**config.mk**
```make
export PLATFORM = ihp-sg13g2
export DESIGN_NAME = axil_cfg_sequencer
export DESIGN_NICKNAME = d
export VERILOG_FILES = /design/src/rtl/axil_cfg_sequencer.sv
export SDC_FILE = /design/constraint.sdc
export NUM_CORES = 1
export LEC_CHECK = 0
export ABC_AREA = 0
export BUFFER_PORTS_ARGS = -buffer_cell sg13g2_buf_4
export CAP_MARGIN = 20
export CORE_ASPECT_RATIO = 0.7
export CORE_MARGIN = 17
export CORE_UTILIZATION = 53
export DETAILED_ROUTE_END_ITERATION = 10
export GPL_TIMING_DRIVEN = 0
export HOLD_SLACK_MARGIN = 0.1
export PLACE_DENSITY = 0.95
export SLEW_MARGIN = 15
export SYNTH_ARGS = -nofsm -noshare
export SYNTH_HDL_FRONTEND = slang
export SYNTH_SLANG_ARGS = --single-unit
export TNS_END_PERCENT = 1
```
**constraint.sdc**
```tcl
create_clock -name clk -period 3.7 [get_ports clk]
set_clock_uncertainty 0.1 [all_clocks]
set_input_delay 0.925 -clock clk [delete_from_list [all_inputs] [get_ports clk]]
set_output_delay 0.925 -clock clk [all_outputs]
set_load 0.005 [all_outputs]
```
**src/rtl/axil_cfg_sequencer.sv**
```systemverilog
// Purpose: walks a register table, writes each entry over AXI4-Lite, writes 1 to the
//          accelerator control register, then polls it until ap_done (bit 1) is set.
// Latency: 1 fetch cycle + AW/W + B per entry; then ctrl write, AR/R polls spaced POLL_GAP cycles.
// Backpressure: every AXI VALID is held with stable payload until its own READY; BREADY/RREADY
//               are raised only while a response is awaited; one transaction in flight at a time.
// Ports: clk, reset_n (async, active low); start/num_entries request a run; tbl_idx/tbl_addr/
//        tbl_data read the parameter table; busy/done/error report status; AW/W/B/AR/R form an
//        AXI4-Lite master with 32-bit address and data.
module axil_cfg_sequencer #(
    parameter int          TBL_DEPTH = 16,
    parameter int          POLL_GAP  = 8,
    parameter logic [31:0] ADDR_CTRL = 32'h0,
    localparam int         IW        = (TBL_DEPTH > 1) ? $clog2(TBL_DEPTH) : 1
) (
    input  logic          clk,
    input  logic          reset_n,
    input  logic          start,
    input  logic [IW:0]   num_entries,
    output logic [IW-1:0] tbl_idx,
    input  logic [31:0]   tbl_addr,
    input  logic [31:0]   tbl_data,
    output logic          busy,
    output logic          done,
    output logic          error,
    output logic [31:0]   AWADDR,
    output logic          AWVALID,
    input  logic          AWREADY,
    output logic [31:0]   WDATA,
    output logic [3:0]    WSTRB,
    output logic          WVALID,
    input  logic          WREADY,
    input  logic [1:0]    BRESP,
    input  logic          BVALID,
    output logic          BREADY,
    output logic [31:0]   ARADDR,
    output logic          ARVALID,
    input  logic          ARREADY,
    input  logic [31:0]   RDATA,
    input  logic [1:0]    RRESP,
    input  logic          RVALID,
    output logic          RREADY
);

    typedef enum logic [3:0] {
        S_IDLE,
        S_FETCH,
        S_WR_AW_W,
        S_WR_B,
        S_GO_AW_W,
        S_GO_B,
        S_POLL_AR,
        S_POLL_R,
        S_GAP
    } state_t;

    localparam logic [IW:0] DEPTH_C   = (IW+1)'(TBL_DEPTH);
    localparam logic [IW:0] IDX_ONE   = (IW+1)'(1);
    localparam logic [7:0]  GAP_INIT  = 8'(POLL_GAP - 1);
    localparam logic [31:0] CTRL_START = 32'h1;
    localparam logic [1:0]  RESP_OKAY = 2'b00;

    state_t      state;
    logic [IW:0] count;      // entries to write in the current run
    logic [7:0]  gap_cnt;    // remaining idle cycles between polls

    logic [IW:0] count_sat;
    logic [IW:0] idx_next;
    logic        aw_ok;
    logic        w_ok;

    // Only bit 1 (ap_done) of the status word matters.
    logic unused_rdata;
    assign unused_rdata = ^{RDATA[31:2], RDATA[0]};

    assign count_sat = (num_entries > DEPTH_C) ? DEPTH_C : num_entries;
    assign idx_next  = {1'b0, tbl_idx} + IDX_ONE;

    // A channel counts as finished once its VALID has dropped or is handshaking now.
    assign aw_ok = !AWVALID || AWREADY;
    assign w_ok  = !WVALID  || WREADY;

    always_ff @(posedge clk or negedge reset_n) begin
        if (!reset_n) begin
            state   <= S_IDLE;
            count   <= '0;
            gap_cnt <= '0;
            tbl_idx <= '0;
            busy    <= 1'b0;
            done    <= 1'b0;
            error   <= 1'b0;
            AWADDR  <= '0;
            AWVALID <= 1'b0;
            WDATA   <= '0;
            WSTRB   <= '0;
            WVALID  <= 1'b0;
            BREADY  <= 1'b0;
            ARADDR  <= '0;
            ARVALID <= 1'b0;
            RREADY  <= 1'b0;
        end else begin
            done  <= 1'b0;
            error <= 1'b0;
            unique case (state)
                S_IDLE: begin
                    // A start arriving in the same cycle as a done/error pulse is dropped,
                    // so the pulse is never followed by busy on the next cycle.
                    if (start && !done && !error) begin
                        count   <= count_sat;
                        tbl_idx <= '0;
                        busy    <= 1'b1;
                        if (count_sat != '0) begin
                            state <= S_FETCH;
                        end else begin
                            AWADDR  <= ADDR_CTRL;
                            WDATA   <= CTRL_START;
                            WSTRB   <= 4'hF;
                            AWVALID <= 1'b1;
                            WVALID  <= 1'b1;
                            state   <= S_GO_AW_W;
                        end
                    end
                end

                // tbl_idx changed on the edge entering this state; the table answer is
                // valid by the end of this single cycle.
                S_FETCH: begin
                    AWADDR  <= tbl_addr;
                    WDATA   <= tbl_data;
                    WSTRB   <= 4'hF;
                    AWVALID <= 1'b1;
                    WVALID  <= 1'b1;
                    state   <= S_WR_AW_W;
                end

                S_WR_AW_W: begin
                    if (AWVALID && AWREADY) AWVALID <= 1'b0;
                    if (WVALID && WREADY)   WVALID  <= 1'b0;
                    if (aw_ok && w_ok) begin
                        BREADY <= 1'b1;
                        state  <= S_WR_B;
                    end
                end

                S_WR_B: begin
                    if (BVALID) begin
                        BREADY <= 1'b0;
                        if (BRESP != RESP_OKAY) begin
                            error <= 1'b1;
                            busy  <= 1'b0;
                            state <= S_IDLE;
                        end else begin
                            tbl_idx <= idx_next[IW-1:0];
                            if (idx_next < count) begin
                                state <= S_FETCH;
                            end else begin
                                AWADDR  <= ADDR_CTRL;
                                WDATA   <= CTRL_START;
                                WSTRB   <= 4'hF;
                                AWVALID <= 1'b1;
                                WVALID  <= 1'b1;
                                state   <= S_GO_AW_W;
                            end
                        end
                    end
                end

                S_GO_AW_W: begin
                    if (AWVALID && AWREADY) AWVALID <= 1'b0;
                    if (WVALID && WREADY)   WVALID  <= 1'b0;
                    if (aw_ok && w_ok) begin
                        BREADY <= 1'b1;
                        state  <= S_GO_B;
                    end
                end

                S_GO_B: begin
                    if (BVALID) begin
                        BREADY <= 1'b0;
                        if (BRESP != RESP_OKAY) begin
                            error <= 1'b1;
                            busy  <= 1'b0;
                            state <= S_IDLE;
                        end else begin
                            ARADDR  <= ADDR_CTRL;
                            ARVALID <= 1'b1;
                            state   <= S_POLL_AR;
                        end
                    end
                end

                S_POLL_AR: begin
                    if (ARREADY) begin
                        ARVALID <= 1'b0;
                        RREADY  <= 1'b1;
                        state   <= S_POLL_R;
                    end
                end

                S_POLL_R: begin
                    if (RVALID) begin
                        RREADY <= 1'b0;
                        if (RRESP != RESP_OKAY) begin
                            error <= 1'b1;
                            busy  <= 1'b0;
                            state <= S_IDLE;
                        end else if (RDATA[1]) begin
                            done  <= 1'b1;
                            busy  <= 1'b0;
                            state <= S_IDLE;
                        end else begin
                            gap_cnt <= GAP_INIT;
                            state   <= S_GAP;
                        end
                    end
                end

                // Occupies exactly POLL_GAP cycles before the next read is issued.
                S_GAP: begin
                    if (gap_cnt == 8'd0) begin
                        ARVALID <= 1'b1;
                        state   <= S_POLL_AR;
                    end else begin
                        gap_cnt <= gap_cnt - 8'd1;
                    end
                end

                default: state <= S_IDLE;
            endcase
        end
    end

endmodule

```
==> impl_metrics.yaml, run 1 <==
synthesis:
  yosysWarningCount: 1
  yosys.area.top_type: "dfrbpq_1"
  seq_area_frac_synth_pct: 55.0
  ys_ff_latch: 94
  synth_flop_cell: "dfrbpq_1"
  netlist_area_mm2: 0.00837
  synth_top_area_share_pct: 55.0
  yosysUniqueCellTypes: 31
  syn_avg_cell_area_um2: 18.1
  ys_top_cells_by_area: "dfrbpq_1 (55%), a21o_1 (10%), and2_1 (7.5%)"
  syn_inst: 462
sta:
  post-route-period-util_pct: 68.6
  max_freq_ghz: 0.394
  tightest_slew_ns: 0.346
  setup_viol: 0
  setup-tns-final_ns: 0
  period_minus_slack_ns: 2.54
  finalHoldViolations: 0
  report.final.slew_viol_count: 0
  maxSlewHeadroom_pct: 86.2
  drv_fanout: 1
  grt_setup_unrepaired: "false"
cells_and_area:
  drive_gt1_share_pct: 27.2
  fill_cells: 594
  final_util_pct: 78.3
  n_antenna_cell: 0
  final_cell_mix: "buf_4 (161), dfrbpq_1 (94), buf_1 (89)"
  final_common_cell: "buf_4"
  syn_to_final_growth_pct: 42.9
  nets: 823
  fin_cells: 710
critical_path:
  critPathSlowestCell: "nor2b_1"
  path_class: "input port to flip-flop"
  startpoint_type: "input port"
  critPathMaxFanout: 8
  cp.buffers_inverters: 6
  path_cells: "buf_4 > nor4_1 > nor2b_1 > a22oi_1 > nand2b_1 > a21o_1 > buf_8 > buf_16 > buf_1 > buf_16 > buf_1 > a21o_1"
  critPathMaxStageDelay_ns: 0.25
  crit_arrival_ns: 2.61
  cp-end-kind: "flip-flop"
  cp_data_required_time_ns: 3.77
  crit_family: "buffers and inverters"
routing:
  ant_nets: 0
  drc: 0
  vias_per_cell: 5.81
  vias: 4126
  drt_first_iter_violations: 382
  wl_um: 20400
  wl_per_cell_um: 28.7
  drt_first_pass_iters: 5
flow_run:
  maxCapViolCount: 0
floorplan:
  coreArea_mm2: 0.0153
  dieArea_mm2: 0.0256
  pin_count: 225
  die_h_um: 139
  initial_core_util_pct: 54.8
  placementRows: 27
  die_width_um: 184
  n_tap_cell: 0
global_route:
  grt_pass1_vias: 4344
  track_usage_pct: 10.8
  globalRouteOverflowTotal: 0
  grt_first_pass_wirelength_um: 31600
  grt_max_degree: 17
  antenna_found_initial: 0
clock_tree:
  ctsResizeCount: 0
  cts_root_buf: "buf_8"
  numCtsBuffers: 17
  cts.clk_slew.worst_paths_ns: 0.03
  post-cts-setup-buffer-count: 0
  cts_tree: "done"
  clk_latency_ns: 0.29
  cts_num_sinks: 94
  cts_hold_buf: 0
  htree_num_levels: 4
  cts_buffer_depth: 2
place:
  io_buffer_count: 161
  dp_cells: 691
  gp_congestion: 0.589
  dp_hpwl_um: 16300
outcome:
  violations: "fanout limit"
  outcome: "complete, but fails checks"
pwr:
  ir_drop_v: 0.00634
  powerDensity_mw_per_mm2: 412
  power_leakage_nw: 326
hold_path:
  hold_class: "flip-flop to flip-flop"
## power breakdown
part	internal, mW	total [mW]	switching (mW)
sequential	2.03	2.21	0.184
combinational	1.05	1.76	0.714
clock	0.648	0.948	0.300
## area by class of cell
type | count | area [um^2] | share of cell area [%]
clock inverter | 2 | 10.9 | 0.0910
buffer | 61 | 677 | 5.66
timing repair buffer | 198 | 2610 | 21.8
clock buffer | 17 | 749 | 6.27
sequential | 94 | 4600 | 38.5
multi-input combinational | 296 | 3020 | 25.3
tie | 32 | 232 | 1.94
inverter | 10 | 56.2 | 0.470
## per-stage QoR
stage                     hold WS (ns)  setup slack, ns  cell area [um^2]  power (mW)
after global placement           0.175             1.41             10900        3.82
after CTS                        0.194             1.17             12000        4.94
after global routing             0.213             1.05             12000        5.17
after floorplan                  0.163             1.63              8590        3.12
after detailed placement         0.185            0.909             11200        3.97
final                            0.191             1.16             12000        4.92
## tightest hold or removal path: stages (launching register included)
cell and delay, ns:
dfrbpq_1 0.18, nand2_1 0.04, o21ai_1 0.04
## cells in the mapped netlist (2+ instances only)
cell type	count
nand3b_1	3
a21o_1	69
a22oi_1	6
dfrbpq_1	94
nor3_1	10
o21ai_1	29
nand2_1	12
nor4_2	2
and2_1	69
nand2b_1	9
mux2_1	5
or4_1	2
nor2_1	23
a21oi_1	18
nor4_1	7
nand4_1	4
nor2b_1	9
buf_16	4
buf_1	52
buf_8	5
nor2b_2	2
nand3_1	10
inv_1	9
or2_1	2
## flip-flops by register name, summed over array words and instances, names as in the netlist
signal	count
WSTRB	1
done	1
tbl_idx	4
gap_cnt	8
WDATA	32
AWADDR	32
error	1
AWVALID	1
state	4
RREADY	1
ARVALID	1
WVALID	1
busy	1
BREADY	1
count	5
## logic make-up after synthesis
logic type      Yosys count  synth area share [%]
other cells               1                0.0867
compound gates          122                  16.3
mux                       5                  1.08
flops                    94                  55.0
simple gates            167                  18.4
buf+inv                  71                  8.76
xor+xnor                  2                 0.347
## path summary, 6_finish.rpt
kind | slack (ns) | cells past startpoint | end | start
worst min-delay path | 0.19 | 2 | RREADY | RREADY
worst max-delay path | 1.16 | 12 | WDATA[10] | num_entries[2]
max in group asynchronous | 1.77 | 6 | AWADDR[21] | reset_n
worst max register to register | 1.32 | 11 | WDATA[10] | tbl_idx[1]
worst min register to register | 0.19 | 2 | RREADY | RREADY
min in group asynchronous | 1.03 | 3 | state[3] | reset_n
## metal layers
layer	up-vias	wire length, um	GRT usage (%)	share of wire, %
Metal2	1896	10500	27.1	51
Metal4	7	744	0.279	3.7
Metal3	145	9130	16.9	45
Metal5	-	46	0	0.23
Metal1	2078	-	-	-
(Power assumes the default switching activity.)
==> inputs of run 2 (changes only) <==
--- a/config.mk
+++ b/config.mk
@@ -5,16 +5,16 @@
 export SDC_FILE = /design/constraint.sdc
 export NUM_CORES = 1
 export LEC_CHECK = 0
-export ABC_AREA = 0
+export ABC_AREA = 1
 export BUFFER_PORTS_ARGS = -buffer_cell sg13g2_buf_4
 export CAP_MARGIN = 20
 export CORE_ASPECT_RATIO = 0.7
 export CORE_MARGIN = 17
-export CORE_UTILIZATION = 53
+export CORE_UTILIZATION = 44
 export DETAILED_ROUTE_END_ITERATION = 10
 export GPL_TIMING_DRIVEN = 0
 export HOLD_SLACK_MARGIN = 0.1
-export PLACE_DENSITY = 0.95
+export PLACE_DENSITY = 0.9
 export SLEW_MARGIN = 15
 export SYNTH_ARGS = -nofsm -noshare
 export SYNTH_HDL_FRONTEND = slang
==> constraint.sdc (replaced) <==
create_clock -name clk -period 2.2 [get_ports clk]
set_clock_uncertainty 0.1 [all_clocks]
set_input_delay 0.55 -clock clk [delete_from_list [all_inputs] [get_ports clk]]
set_output_delay 0.55 -clock clk [all_outputs]
set_load 0.005 [all_outputs]
==> impl_metrics.yaml, run 2 <==
flow_run:
  maxCapViolCount: 0
synthesis:
  netlist_area_mm2: 0.00827
  syn_avg_cell_area_um2: 15.4
  seq_area_frac_synth_pct: 55.7
  yosysMostFrequentCell: "nand2_1"
  yosysWarningCount: 1
  synth_compound_area_share_pct: 4.96
  netlist_top_cells_count: "nand2_1 (202), dfrbpq_1 (94), buf_1 (42), inv_1 (42), nand2_2 (31)"
  syn_inst: 539
  ys_top_cells_by_area: "dfrbpq_1 (56%), nand2_1 (18%), nand2_2 (4.1%)"
  yosysUniqueCellTypes: 27
  synth_comb_area_leader: "simple AND/OR/NAND/NOR gates"
  ys_ff_latch: 94
  synth_top_area_share_pct: 55.7
  yosys.area_share.xor_xnor_pct: 0.351
  synth_flop_cell: "dfrbpq_1"
  synthSimpleGateAreaFrac_pct: 29.1
  yosys.area.top_type: "dfrbpq_1"
  synth.area.mux_share_pct: 0.219
sta:
  period_minus_slack_ns: 2.02
  post-route-period-util_pct: 91.9
  setup-tns-final_ns: 0
  maxSlewHeadroom_pct: 85.8
  tightest_slew_ns: 0.356
  drv_fanout: 1
  grt_setup_unrepaired: "false"
  hold-worst-slack_ns: 0.178
  timing.final.ws_setup_ns: 0.178
  report.final.slew_viol_count: 0
  finalHoldViolations: 0
  max_freq_ghz: 0.495
  setup_viol: 0
clock_tree:
  clk_latency_ns: 0.29
  cts_num_sinks: 94
  cts_root_buf: "buf_8"
  cts_tree: "done"
  cts_hold_buf: 0
  htree_num_levels: 4
  cts.clk_slew.worst_paths_ns: 0.03
  cts_buffer_depth: 2
  numCtsBuffers: 17
global_route:
  grt_pass1_vias: 4311
  grt_max_degree: 17
  track_usage_pct: 9.36
  antenna_found_initial: 0
  grt_first_pass_wirelength_um: 31000
  globalRouteOverflowTotal: 0
routing:
  ant_nets: 0
  drt_first_pass_iters: 4
  vias_per_cell: 5.34
  vias: 4189
  wl_per_cell_um: 25.9
  drc: 0
  drt_first_iter_violations: 320
  wl_um: 20300
place:
  dp_hpwl_um: 16600
  preCtsSetupSlack_ns: -0.357
  gp_congestion: 0.572
  io_buffer_count: 161
cells_and_area:
  final_common_cell: "nand2_1"
  drive_gt1_share_pct: 29.1
  top_regs: "AWADDR x32, WDATA x32, gap_cnt x8"
  n_antenna_cell: 0
  final_cell_mix: "nand2_1 (202), buf_4 (167), dfrbpq_1 (94)"
  syn_to_final_growth_pct: 43.3
  nets: 897
  final_util_pct: 66.3
floorplan:
  placementRows: 29
  pin_count: 225
  die_width_um: 198
  initial_core_util_pct: 46.2
  coreArea_mm2: 0.0179
  die_h_um: 149
  n_tap_cell: 0
  dieArea_mm2: 0.0294
critical_path:
  critPathSlowestCell: "nor4_1"
  cp-end-kind: "flip-flop"
  cp_data_required_time_ns: 2.27
  critPathMaxStageDelay_ns: 0.24
  critPathMaxFanout: 8
  crit_arrival_ns: 2.09
  crit_family: "simple AND/OR/NAND/NOR gates"
  critPathMostFrequentCell: "buf_4"
  startpoint_type: "input port"
  path_cells: "buf_4 > or2_1 > nor4_1 > nor2_1 > nor2_1 > nand3_1 > buf_4 > buf_16 > buf_4 > buf_16 > buf_2 > nand2_2 > nand2_1"
  cp.buffers_inverters: 6
  path_class: "input port to flip-flop"
pwr:
  finalPower_mw: 4.06
  ir_drop_v: 0.00390
  power_leakage_nw: 481
  powerDensity_mw_per_mm2: 343
outcome:
  outcome: "complete, but fails checks"
  violations: "fanout limit"
hold_path:
  hold_class: "flip-flop to flip-flop"
## run 2: cell count changes after synthesis, moves of 7 or more
cell | before | now
inv_1 | 9 | 42
nand2_2 | 0 | 31
o21ai_1 | 29 | 22
and2_1 | 69 | 3
nand2_1 | 12 | 202
a21o_1 | 69 | 2
buf_1 | 52 | 42
## run 2: repair_timing
item	4_1_cts	5_1_grt
gates resized for setup	3	2
pin swaps	0	1
setup endpoints to repair	24	24
endpoints found under the hold margin	0	0
setup buffers	0	3
## run 2: cell families (layout without fill, tap and decap cells)
group,after synthesis,in the layout
compound gates,43,43
xor+xnor,2,2
buf+inv,94,308
flops,94,94
mux,1,1
other cells,1,32
simple gates,304,304
## run 2: layout make-up
type	count	area [um^2]
Buffer	51	559
Clock buffer	17	749
Clock inverter	2	10.9
Fill cell	860	6030
Inverter	43	236
Multi-Input combinational cell	350	2870
Sequential cell	94	4600
Tie cell	32	232
Timing Repair Buffer	195	2600
## run 2: worst paths after layout
| kind | startpoint | endpoint | slack [ns] | cells after the start |
|---|---|---|---|---|
| worst max-delay path | num_entries[3] | WDATA[11] | 0.18 | 13 |
| max in group asynchronous | reset_n | AWADDR[0] | 0.50 | 6 |
| worst min register to register | gap_cnt[7] | gap_cnt[7] | 0.18 | 2 |
| worst max register to register | state[2] | WDATA[11] | 0.23 | 13 |
| worst min-delay path | gap_cnt[7] | gap_cnt[7] | 0.18 | 2 |
| min in group asynchronous | reset_n | WDATA[22] | 0.49 | 2 |
## run 2: worst register-to-register path: stages, from the launching register on
cell	delay (ns)
dfrbpq_1	0.19
nor2_2	0.10
inv_1	0.09
nor3_1	0.25
a21o_1	0.21
nor2_1	0.11
nand3_1	0.08
buf_4	0.13
buf_16	0.08
buf_4	0.14
buf_16	0.10
buf_2	0.15
nand2_2	0.07
nand2_1	0.05
## run 2: stage by stage
stage	instances	instance area (um^2)
after floorplan	570	8500
after global placement	731	10800
after detailed placement	762	11100
after CTS	781	11800
after global routing	784	11900
final	784	11900
## run 2: metal layers
layer,GRT usage (%),routed length [um],part of all wire (%)
Metal4,0.169,528,2.6
Metal3,14.6,8960,44
Metal2,23.8,10800,53
Metal5,0,0,0
## run 2: power breakdown
part | total, mW | switching (mW) | internal (mW)
sequential | 2.30 | 0.00578 | 2.30
combinational | 0.164 | 0.0690 | 0.0954
clock | 1.60 | 0.507 | 1.09
total | 4.06 | 0.582 | 3.48
